`src/rtl/reg_file_param.sv`:
```
// ---------------------------------------------------------------------------
// reg_file_param
// Parametrised register file with an integrated program-counter sequencer.
// Register 0 is the PC (owned by the sequencer); registers 1..NREG-1 are
// general purpose. Two write ports (ALU and load writeback), two
// combinational read ports, and a post-reset hold counter that gates all
// activity until `ready` rises.
//
// Optional feature macro: RF_BYPASS_EN
//   defined   -> same-cycle write data is forwarded to matching reads
//                (port B wins, address 0 never forwarded)
//   undefined -> reads always return the stored (pre-write) value
//
// Ports:
//   clk          in   clock, all state on posedge
//   rst_n        in   synchronous active-low reset
//   rd_en        in   read enable (outputs forced to 0 when low)
//   ra_addr      in   read port A address
//   rb_addr      in   read port B address
//   ra_data      out  read port A data (combinational)
//   rb_data      out  read port B data (combinational)
//   wa_en/addr/data  in  write port A (ALU writeback)
//   wb_en/addr/data  in  write port B (load writeback), wins on conflict
//   jmp, jmp_target      in  jump request and base address
//   redirect, redirect_pc in redirect request and base address
//   freeze       in   hold PC
//   pc_out       out  registered PC (register 0)
//   ready        out  high once the reset hold has completed
// ---------------------------------------------------------------------------
module reg_file_param #(
  parameter int DATA_W   = 16,
  parameter int NREG     = 8,
  parameter int ADDR_W   = $clog2(NREG),
  parameter int PC_STEP  = 1,
  parameter int RST_HOLD = 1
) (
  input  logic              clk,
  input  logic              rst_n,
  input  logic              rd_en,
  input  logic [ADDR_W-1:0] ra_addr,
  input  logic [ADDR_W-1:0] rb_addr,
  output logic [DATA_W-1:0] ra_data,
  output logic [DATA_W-1:0] rb_data,
  input  logic              wa_en,
  input  logic [ADDR_W-1:0] wa_addr,
  input  logic [DATA_W-1:0] wa_data,
  input  logic              wb_en,
  input  logic [ADDR_W-1:0] wb_addr,
  input  logic [DATA_W-1:0] wb_data,
  input  logic              jmp,
  input  logic [DATA_W-1:0] jmp_target,
  input  logic              redirect,
  input  logic [DATA_W-1:0] redirect_pc,
  input  logic              freeze,
  output logic [DATA_W-1:0] pc_out,
  output logic              ready
);

  localparam logic [DATA_W-1:0] STEP = DATA_W'(PC_STEP);

  logic [DATA_W-1:0] r_pc;
  logic              r_ready;
  logic [3:0]        r_hold;
  logic [DATA_W-1:0] r_regs [1:NREG-1];

  logic [NREG-1:1]   w_we;
  logic [DATA_W-1:0] w_wd      [1:NREG-1];
  logic [DATA_W-1:0] w_rd_view [0:NREG-1];
  logic              w_rd_ok;

  // Hold counter and PC sequencer. The counter only runs while ready is
  // low; once it reaches zero ready latches high until the next reset.
  always_ff @(posedge clk) begin
    if (!rst_n) begin
      r_pc    <= '0;
      r_ready <= 1'b0;
      r_hold  <= 4'(RST_HOLD);
    end else if (!r_ready) begin
      if (r_hold == 4'd0) begin
        r_ready <= 1'b1;
      end else begin
        r_hold <= r_hold - 4'd1;
      end
    end else begin
      if (redirect) begin
        r_pc <= redirect_pc + STEP;
      end else if (jmp) begin
        r_pc <= jmp_target + STEP;
      end else if (!freeze) begin
        r_pc <= r_pc + STEP;
      end
    end
  end

  // Per-register write decode. Address 0 has no entry here, so writes to
  // the PC slot simply fall on the floor. Port B takes priority.
  genvar gi;
  generate
    for (gi = 1; gi < NREG; gi++) begin : g_wr
      logic w_hit_a;
      logic w_hit_b;
      assign w_hit_a   = wa_en && (wa_addr == ADDR_W'(gi));
      assign w_hit_b   = wb_en && (wb_addr == ADDR_W'(gi));
      assign w_we[gi]  = r_ready && (w_hit_a || w_hit_b);
      assign w_wd[gi]  = w_hit_b ? wb_data : wa_data;
      assign w_rd_view[gi] = r_regs[gi];
    end
  endgenerate

  assign w_rd_view[0] = r_pc;

  always_ff @(posedge clk) begin
    for (int i = 1; i < NREG; i++) begin
      if (!rst_n) begin
        r_regs[i] <= '0;
      end else if (w_we[i]) begin
        r_regs[i] <= w_wd[i];
      end
    end
  end

  // Read ports: index 0 selects port A, index 1 selects port B.
  generate
    for (gi = 0; gi < 2; gi++) begin : g_rd
      logic [ADDR_W-1:0] w_addr;
      logic [DATA_W-1:0] w_val;
      assign w_addr = (gi == 0) ? ra_addr : rb_addr;
      always_comb begin
        w_val = w_rd_view[w_addr];
`ifdef RF_BYPASS_EN
        // Forward same-cycle write data; B is checked last so it wins.
        if (w_addr != '0 && r_ready) begin
          if (wa_en && (wa_addr == w_addr)) w_val = wa_data;
          if (wb_en && (wb_addr == w_addr)) w_val = wb_data;
        end
`endif
      end
    end
  endgenerate

  // rst_n gates the read outputs combinationally, not just via r_ready.
  assign w_rd_ok = rd_en && rst_n && r_ready;
  assign ra_data = w_rd_ok ? g_rd[0].w_val : '0;
  assign rb_data = w_rd_ok ? g_rd[1].w_val : '0;
  assign pc_out  = r_pc;
  assign ready   = r_ready;

endmodule

```
`config.mk`:
```
export PLATFORM = asap7
export DESIGN_NAME = reg_file_param
export DESIGN_NICKNAME = d
export VERILOG_FILES = /design/src/rtl/reg_file_param.sv
export SDC_FILE = /design/constraint.sdc
export NUM_CORES = 1
export LEC_CHECK = 0
export ABC_AREA = 1
export BUFFER_PORTS_ARGS = -buffer_cell BUFx2_ASAP7_75t_R
export CORE_MARGIN = 1.2
export CORE_UTILIZATION = 35
export CORNER = TC
export DETAILED_ROUTE_END_ITERATION = 8
export SYNTH_ARGS = -nofsm -noshare
export SYNTH_HDL_FRONTEND = slang
export SYNTH_SLANG_ARGS = --single-unit
```
`constraint.sdc`:
```
# times in ps, capacitances in fF
create_clock -name clk -period 440 [get_ports clk]
set_clock_uncertainty 5 [all_clocks]
set_input_delay 88 -clock clk [delete_from_list [all_inputs] [get_ports clk]]
set_output_delay 88 -clock clk [all_outputs]
set_load 0.5 [all_outputs]
```
==> results_dict.tcl, run 1 <==
set metrics [dict create \
    synth_area_um2 145 \
    die_x_um 22.8 \
    h-tree-depth 4 \
    status "completed" \
    min_from "redirect_pc[0]" \
    seq_power_share_pct 38.1 \
    drc 0 \
    fin_crit_sh_pct 97.4 \
    initial_utilization_pct 35.8 \
    p_int_mw 0.790 \
    die_h_um 22.8 \
    finalCriticalPeriod_ps 429 \
    r2r_start "ready" \
    dpl.cell_count 1559 \
    maxSlewHeadroom_pct 52.3 \
    ir_drop_mv 3.19 \
    p_per_area_mw_per_mm2 7370 \
    stdcell_count 1592 \
    grt_pass1_vias 10600 \
    endpoint_kind "primary output" \
    maxCapViolCount 0 \
    ios 133 \
    syn_inst 1343 \
    cts_buffers 17 \
    vias 12200 \
    ys_warn_count 2 \
    crit_path_start_kind "flop" \
    gp_congestion 0.632 \
    antenna_cells 0 \
    power_frac_clock_pct 32.5 \
    area_growth_pct 10.1 \
    hp-class "input port to flop" \
    timing_worst_setup_path_type "flop to primary output" \
    finalSetupViolCount 0 \
    critPathRequiredTime_ps 347 \
    cts-root-buf "BUFx4" \
    grt_start_max_net_pins 65 \
    cts_sinks 133 \
    cts.clk_slew.worst_paths_ps 16 \
    yosysSeqAreaShare_pct 26.7 \
    synth_nets 1427 \
    finalSetupTns_ps 0 \
    cts_hold_buffers 0 \
    portBuffers 132 \
    report.final.slew_viol_count 0 \
    hpwl_um 3500 \
    tightest_slew_ps 153 \
    synth_area_per_cell_um2 0.108 \
    wl_per_cell_um 2.90 \
    die_area_um2 518 \
    rrSetupSlack_ps 132 \
    rows 74 \
    crit_fanout 32 \
    clk_latency_ps 85 \
    cp.arrival_ps 336 \
    firstDrtPassIters 4 \
    drt-initial-drc-count 270 \
    p_switching_mw 0.388 \
    power_frac_comb_pct 29.4 \
    cp-startpoint "ready" \
    grt_setup_unrepaired "false" \
    drt-total-wl_um 4620 \
    track_usage_pct 10.5 \
    grt_pass1_wl_um 6550 \
    clk_path_buf_depth 2 \
    num-fill-cells 2090 \
    drtAntennaViolNets 0 \
    final_layout_size_suffix_gt1_share_pct 21.8 \
    p_leak_nw 136 \
    fmax_ghz 2.33 \
    final-hold-violation-count 0 \
    switching_share_pct 33.0 \
    via_per_inst 7.67 \
    grt-ovfl-total 0 \
    ys_ff_latch 133 \
    fin_nets 1516 \
    tritoncts "done" \
    core-area_um2 406 \
    ys_types 28 \
]
## cell usage after synthesis
cell | count | area [µm²]
AND2x2 | 4 | 0.350
AND3x1 | 4 | 0.350
AND4x1 | 4 | 0.408
AO21x1 | 366 | 32.0
AO22x1 | 96 | 12.6
AO32x1 | 16 | 1.87
AOI21x1 | 53 | 6.18
BUFx12f | 4 | 1.05
BUFx2 | 89 | 6.49
BUFx3 | 3 | 0.262
BUFx6f | 2 | 0.292
DFFHQNx1 | 133 | 38.8
INVx1 | 184 | 8.05
INVx11 | 1 | 0.190
INVx2 | 4 | 0.233
INVx4 | 1 | 0.0875
INVx8 | 1 | 0.146
NAND2x1 | 127 | 11.1
NAND2x2 | 7 | 1.02
NAND3x1 | 2 | 0.321
NOR2x1 | 132 | 11.5
NOR2x2 | 5 | 0.729
OA211x2 | 1 | 0.117
OA21x2 | 78 | 7.96
OAI21x1 | 6 | 0.700
OR2x2 | 3 | 0.262
OR3x1 | 9 | 0.787
XOR2x2 | 8 | 1.28
## power by group through the flow
stage | Sequential (mW) | Combinational (mW) | Clock [mW]
6_report | 0.449 | 0.347 | 0.382
5_1_grt | 0.450 | 0.362 | 0.394
4_1_cts | 0.449 | 0.342 | 0.382
3_5_place_dp | 0.461 | 0.340 | 0
3_3_place_gp | 0.460 | 0.339 | 0
2_1_floorplan | 0.450 | 0.269 | 0
## state kept, by name, summed over array words and instances, names as in the netlist
name    count
r_regs    112
pc_out     16
r_hold      4
ready       1
## what timing repair did
action / in CTS / in global routing
gates resized for setup: 2 / 0
setup buffers: 0 / 2
endpoints found under the hold margin: 0 / 0
endpoints found under the setup margin: 11 / 14
## path summary, 6_finish.rpt
kind / endpoint / cells past startpoint
max reg2reg: r_regs[0][42] / 5
max: rb_data[4] / 6
min reg2reg: r_regs[0][115] / 2
min: pc_out[0] / 4
## area by class of cell
cell class,count,area [µm²],share of cell area [%]
clock buffers,23,4.52,2.83
clock inverters,8,0.744,0.465
inverters,191,8.75,5.47
multi-input cells,921,89.6,56.0
flip-flops and latches,133,38.8,24.3
well taps,148,4.32,2.70
repair buffers,168,13.2,8.25
## placed cells by master (no fill, tap or decap), types with 3 or more instances in the layout
cell type / n
AO21x1: 366
INVx1: 181
BUFx2: 133
DFFHQNx1: 133
NOR2x1: 132
NAND2x1: 127
AO22x1: 96
OA21x2: 78
AOI21x1: 53
BUFx3: 28
BUFx10: 18
AO32x1: 16
OR3x1: 9
XOR2x2: 8
INVx2: 7
NAND2x2: 7
BUFx6f: 7
OAI21x1: 6
NOR2x2: 5
AND3x1: 4
AND4x1: 4
AND2x2: 4
INVx5: 4
OR2x2: 3
INVx3: 3
## cell families after synthesis
group                     after synthesis  synth area share, %
AOI/OAI and AO/OA                     616                 42.3
DFF                                   133                 26.7
xor gates and xnor gates                8                0.884
buffers and inverters                 289                 11.6
and+or+nand+nor                       297                 18.5
## per-stage QoR
| stage | util, % | hold WS (ps) | worst slack [ps] | power [mW] | area (µm²) |
|---|---|---|---|---|---|
| 2_1_floorplan | - | 62.3 | 102 | 0.719 | 145 |
| 3_3_place_gp | 38.1 | 64.0 | 41.2 | 0.799 | 154 |
| 3_5_place_dp | 38.1 | 64.4 | 39.3 | 0.801 | 154 |
| 4_1_cts | 39.4 | 34.1 | 6.10 | 1.17 | 160 |
| 5_1_grt | 39.4 | 36.0 | 1.03 | 1.21 | 160 |
| 6_report | 39.4 | 36.9 | 11.4 | 1.18 | 160 |
## worst max-delay path, stage by stage (launching register included)
cell and delay, ps:
DFFHQNx1 61, INVx2 21, AND3x1 27, BUFx4 46, OA21x2 35, OA21x2 25, BUFx2 20
## routing by layer
| metal | part of all wire [%] | routed length (µm) | GRT usage [%] |
|---|---|---|---|
| M2 | 39 | 1790 | 24.0 |
| M3 | 47 | 2160 | 20.8 |
| M4 | 11 | 504 | 3.40 |
| M5 | 3.5 | 164 | 2.86 |
| M6 | 0 | 0 | 0 |
| M7 | 0 | 0 | 0 |
Note: power is estimated with default switching activity, not from simulation.
==> run 2: changes to the inputs <==
--- a/config.mk
+++ b/config.mk
@@ -5,11 +5,12 @@
 export SDC_FILE = /design/constraint.sdc
 export NUM_CORES = 1
 export LEC_CHECK = 0
-export ABC_AREA = 1
+export ABC_AREA = 0
 export BUFFER_PORTS_ARGS = -buffer_cell BUFx2_ASAP7_75t_R
 export CORE_MARGIN = 1.2
 export CORE_UTILIZATION = 35
 export CORNER = TC
+export CTS_BUF_LIST = BUFx16f_ASAP7_75t_R
 export DETAILED_ROUTE_END_ITERATION = 8
 export SYNTH_ARGS = -nofsm -noshare
 export SYNTH_HDL_FRONTEND = slang
==> run 2 against run 1 <==
Against the previous run: via count grew 5.9%; utilization up 0.083 points; cell count up 2.4%; critical path depth up 1; clock power grew 24%; sequential share of layout area down 0.62 points; die area rose by 2.2%; power down 7.9%; clock-buffer cell count is 4 lower; largest cell class unchanged; largest power group is now clock.
==> results_dict.tcl, run 2 <==
set metrics [dict create \
    postCtsSetupBuffers 0 \
    timing_worst_setup_path_type "input port to primary output" \
    via_per_inst 7.93 \
    die_x_um 23.0 \
    die_area_um2 530 \
    drt-total-wl_um 4570 \
    final_area_um2 164 \
    synth_top_cell_area_share_pct 26.1 \
    grt_setup_unrepaired "false" \
    ys_warn_count 2 \
    p_leak_nw 154 \
    syn_inst 1399 \
    yosysSeqAreaShare_pct 26.1 \
    cp.arrival_ps 305 \
    cts_resized 0 \
    wl_per_cell_um 2.80 \
    drtAntennaViolNets 0 \
    drc 0 \
    utilization_pct 39.5 \
    ir_drop_mv 3.53 \
    firstDrtPassIters 4 \
    fin_crit_sh_pct 90.5 \
    track_usage_pct 10.1 \
    dr_wl_m3_um 2250 \
    ios 133 \
    crit_fanout 72 \
    h-tree-depth 4 \
    maxCapViolCount 0 \
    yosysMostFrequentCell "AO21x1" \
    endpoint_kind "primary output" \
    core-area_um2 416 \
    cts_buffers 17 \
    cts.clk_slew.worst_paths_ps 11 \
    cts_hold_buffers 0 \
    synth_common_cells "AO21x1, AND3x1, NAND2x1" \
    min_from "r_hold[3]" \
    ys_async_sr_fraction_pct 0 \
    tritoncts "done" \
    hpwl_um 3040 \
    regMostFlops "r_regs" \
    slowest_delay_ps 52 \
    finalSetupViolCount 0 \
    r2r_cells 5 \
    fin_nets 1552 \
    area_growth_pct 10.4 \
    synth_ff_type "DFFHQNx1" \
    critPathRequiredTime_ps 347 \
    holdPathStages 2 \
    layout_commonest_cell "AO21x1" \
    cts-root-buf "BUFx16f" \
    rows 75 \
    cts_sinks 133 \
    ys_ff_latch 133 \
    antenna_cells 0 \
    final.setup.worst_slack_ps 41.6 \
    wl_m2_um 1710 \
    mostFrequentLayoutCells "AO21x1, AND3x1, INVx1, NAND2x1, AND2x2" \
    synth_area_um2 149 \
    place_area_um2 157 \
    die_h_um 23.0 \
    tightest_slew_ps 230 \
    vias 12900 \
    synth_nets 1483 \
    gp_congestion 0.556 \
    dp_slack_ps 31.3 \
    rrSetupSlack_ps 123 \
    final-hold-violation-count 0 \
    grt_start_max_net_pins 129 \
    largest_reg_flops 112 \
    crit_path_start_kind "input port" \
    synth.area.top_cells "DFFHQNx1, AO21x1, OA211x2, AND3x1, NAND2x1" \
    hold-worst-slack_ps 67.0 \
    synth_area_leader_cell "DFFHQNx1" \
    clk_path_buf_depth 2 \
    ys_types 33 \
    status "completed" \
    report.final.slew_viol_count 0 \
    regToRegEndpoint "r_regs[0][43]" \
    maxSlewHeadroom_pct 28.2 \
    grt-ovfl-total 0 \
    grt_pass1_vias 11000 \
    drt-initial-drc-count 349 \
    fmax_ghz 2.51 \
    grt_pass1_wl_um 6540 \
    hp-class "flop to flop" \
    clk_latency_ps 60 \
    r2r_start "ready" \
    slowest_stage "BUFx6f" \
    finalCriticalPeriod_ps 398 \
    synth_area_per_cell_um2 0.106 \
    hold_end "r_hold[3]" \
    portBuffers 132 \
    p_per_area_mw_per_mm2 6610 \
    critical-path-top-delay-family "buffers and inverters" \
    cp_num_buf_inv 3 \
    final_layout_size_suffix_gt1_share_pct 34.5 \
    finalSetupTns_ps 0 \
    dr_wl_m4_um 464 \
    initial_utilization_pct 35.8 \
    cp_cell_sequence "BUFx3, BUFx6f, NAND2x1, OA211x2, OR3x1, AND3x1, BUFx2" \
]
## run 2: cells by family (layout without fill, tap and decap cells)
logic type             after synthesis  count (layout)  synth area share [%]
AO/OA/AOI/OAI                      416             416                  28.3
AND/OR/NAND/NOR                    582             582                  34.6
XOR/XNOR                             8               8                 0.863
buffers and inverters              260             341                  10.1
flip-flops                         133             133                  26.1
## run 2: worst reg2reg max path: cells and delay by family, from the launching register on
family	cells	stage delay (ps)
flops	1	57
simple gates	2	105
compound gates	2	112
buf+inv	1	22
## run 2: routing by layer
layer | share of wire (%) | global-route usage, %
M4 | 10 | 2.92
M3 | 49 | 21.0
M2 | 37 | 22.1
M6 | 0 | 0
M7 | 0 | 0
M5 | 3.3 | 2.76
## run 2: metrics by stage
step                instances  power [mW]
detailed placement       1599       0.619
finish                   1630        1.09
floorplan                1399       0.569
global placement         1599       0.617
CTS                      1630        1.09
global route             1630        1.11
## run 2: area by class of cell
cell class                      count  area [µm²]
Tap cell                          150        4.37
Timing Repair Buffer              163        12.7
Multi-Input combinational cell   1006        94.9
Clock buffer                       19        6.09
Clock inverter                     12       0.744
Sequential cell                   133        38.8
Inverter                          147        6.47
Fill cell                        2152         251
## run 2: worst max-delay path by stage
stage | start | end | cells past startpoint
after detailed placement | jmp | pc_out[14] | 8
after global placement | jmp | pc_out[14] | 8
after floorplan | redirect | pc_out[14] | 8
after global routing | ra_addr[0] | ra_data[15] | 7
final | ra_addr[0] | ra_data[15] | 7
after CTS | ra_addr[0] | ra_data[15] | 7
## run 2: where the power goes
group / total [mW] / switching [mW] / internal [mW]
sequential: 0.387 / 0.00897 / 0.378
combinational: 0.224 / 0.116 / 0.108
clock: 0.475 / 0.173 / 0.301
==> run 3: changes to the inputs <==
--- a/config.mk
+++ b/config.mk
@@ -10,8 +10,9 @@
 export CORE_MARGIN = 1.2
 export CORE_UTILIZATION = 35
 export CORNER = TC
-export CTS_BUF_LIST = BUFx16f_ASAP7_75t_R
+export CTS_BUF_LIST = BUFx8_ASAP7_75t_R BUFx16f_ASAP7_75t_R
 export DETAILED_ROUTE_END_ITERATION = 8
+export PLACE_DENSITY = 0.62
 export SYNTH_ARGS = -nofsm -noshare
 export SYNTH_HDL_FRONTEND = slang
 export SYNTH_SLANG_ARGS = --single-unit
==> run 3 against run 2 <==
Against the previous run: non-clock buffer count stayed put; power is 3.0% higher; sequential share of layout area is 0.087 points lower.
==> results_dict.tcl, run 3 (same netlist as run 2, synthesis figures left out) <==
set metrics [dict create \
    area_growth_pct 10.8 \
    maxSlewHeadroom_pct 35.4 \
    grt_pass1_wl_um 6400 \
    cpMostUsedCell "AND3x1" \
    fin_nets 1552 \
    critPathRequiredTime_ps 347 \
    vias 13100 \
    cp-startpoint "ready" \
    firstDrtPassIters 4 \
    antenna_cells 0 \
    hp-class "input port to flop" \
    cts_buffers 17 \
    finalCriticalPeriod_ps 430 \
    die_x_um 23.0 \
    p_switching_mw 0.307 \
    cts.clk_slew.worst_paths_ps 14 \
    tritoncts "done" \
    finalSetupViolCount 0 \
    finalSetupTns_ps 0 \
    initial_utilization_pct 35.8 \
    switching_share_pct 27.4 \
    drtAntennaViolNets 0 \
    slowest_delay_ps 71 \
    power_frac_clock_pct 45.3 \
    p_leak_nw 156 \
    p_per_area_mw_per_mm2 6790 \
    die_area_um2 530 \
    cts_hold_buffers 0 \
    core-area_um2 416 \
    regMostFlops "r_regs" \
    crit_fanout 32 \
    grt-ovfl-total 0 \
    tightest_slew_ps 207 \
    layout_commonest_cell "AO21x1" \
    ios 133 \
    grt_start_max_net_pins 122 \
    seq_power_share_pct 34.6 \
    die_h_um 23.0 \
    rows 75 \
    portBuffers 132 \
    hpwl_um 3080 \
    cp_cell_sequence "INVx2, AND3x1, BUFx4, AND3x1, BUFx2" \
    drc 0 \
    final-hold-violation-count 0 \
    h-tree-depth 4 \
    cp.arrival_ps 337 \
    endpoint_kind "primary output" \
    power_frac_comb_pct 20.1 \
    maxCapViolCount 0 \
    fin_crit_sh_pct 97.8 \
    final_layout_size_suffix_gt1_share_pct 34.8 \
    clk_path_buf_depth 2 \
    crit_path_start_kind "flop" \
    cts-root-buf "BUFx8" \
    p_int_mw 0.811 \
    hold-worst-slack_ps 54.2 \
    wl_per_cell_um 2.71 \
    fmax_ghz 2.32 \
    r2r_start "ready" \
    slowest_stage "DFFHQNx2" \
    cts_sinks 133 \
    min_from "redirect_pc[0]" \
    clk_latency_ps 80 \
    timing_worst_setup_path_type "flop to primary output" \
    gp_congestion 0.579 \
    drt-total-wl_um 4420 \
    report.final.slew_viol_count 0 \
    grt_pass1_vias 10900 \
    ir_drop_mv 3.01 \
    mostFrequentLayoutCells "AO21x1, AND3x1, INVx1, NAND2x1, AND2x2" \
    largest_reg_flops 112 \
    track_usage_pct 9.65 \
    via_per_inst 8.02 \
    status "completed" \
    grt_setup_unrepaired "false" \
    drt-initial-drc-count 356 \
]
[run 3: critical path, delay by kind of cell (launching register included)]
kind                   cells  cell delay, ps
buffers and inverters      3              92
flip-flops                 1              71
AND/OR/NAND/NOR            2              75
[run 3: cell type report]
cell class / instances / area (µm²)
multi-input cells: 1006 / 94.9
clock inverters: 10 / 0.744
well taps: 150 / 4.37
inverters: 147 / 6.47
flip-flops and latches: 133 / 38.8
repair buffers: 163 / 12.9
clock buffers: 22 / 6.62
fillers: 2094 / 251
[run 3: metrics by stage]
| step | instance area, µm² | std cells | total power, mW | util (%) | setup slack [ps] |
|---|---|---|---|---|---|
| 5_1_grt | 165 | 1631 | 1.14 | 39.7 | 3.14 |
| 2_1_floorplan | 149 | 1399 | 0.569 | - | 97.8 |
| 4_1_cts | 165 | 1629 | 1.12 | 39.6 | 0.775 |
| 6_report | 165 | 1631 | 1.12 | 39.7 | 9.84 |
| 3_5_place_dp | 157 | 1597 | 0.618 | 37.8 | 43.2 |
| 3_3_place_gp | 157 | 1597 | 0.617 | 37.8 | 46.3 |
[run 3: path summary, 6_finish.rpt]
path                    to  slack (ps)  depth (start not counted)
max             rb_data[6]          10                          5
min              pc_out[0]          54                          3
max reg2reg  r_regs[0][44]         123                          5
min reg2reg      r_hold[3]          68                          2
[run 3: metal layers]
| layer | global-route usage, % | vias to the layer above | wire (µm) |
|---|---|---|---|
| M2 | 23.3 | 7152 | 1750 |
| M7 | 0 | - | 0 |
| M4 | 2.21 | 103 | 441 |
| M3 | 19.4 | 884 | 2130 |
| M6 | 0 | 0 | 0 |
| M5 | 1.95 | 0 | 107 |
| M1 | - | 4936 | - |
[run 3: power by group through the flow]
| stage | combinational, mW | clock (mW) | sequential, mW |
|---|---|---|---|
| after floorplan | 0.174 | 0 | 0.395 |
| after CTS | 0.222 | 0.508 | 0.388 |
| after global routing | 0.234 | 0.521 | 0.387 |
| after global placement | 0.219 | 0 | 0.397 |
| after detailed placement | 0.221 | 0 | 0.397 |
| final | 0.224 | 0.507 | 0.387 |
[run 3: timing repair]
| action | in CTS | in global routing |
|---|---|---|
| setup buffers | 0 | 2 |
| gates resized for setup | 1 | 1 |
| pin swaps | 0 | 0 |
| setup endpoints to repair | 15 | 21 |
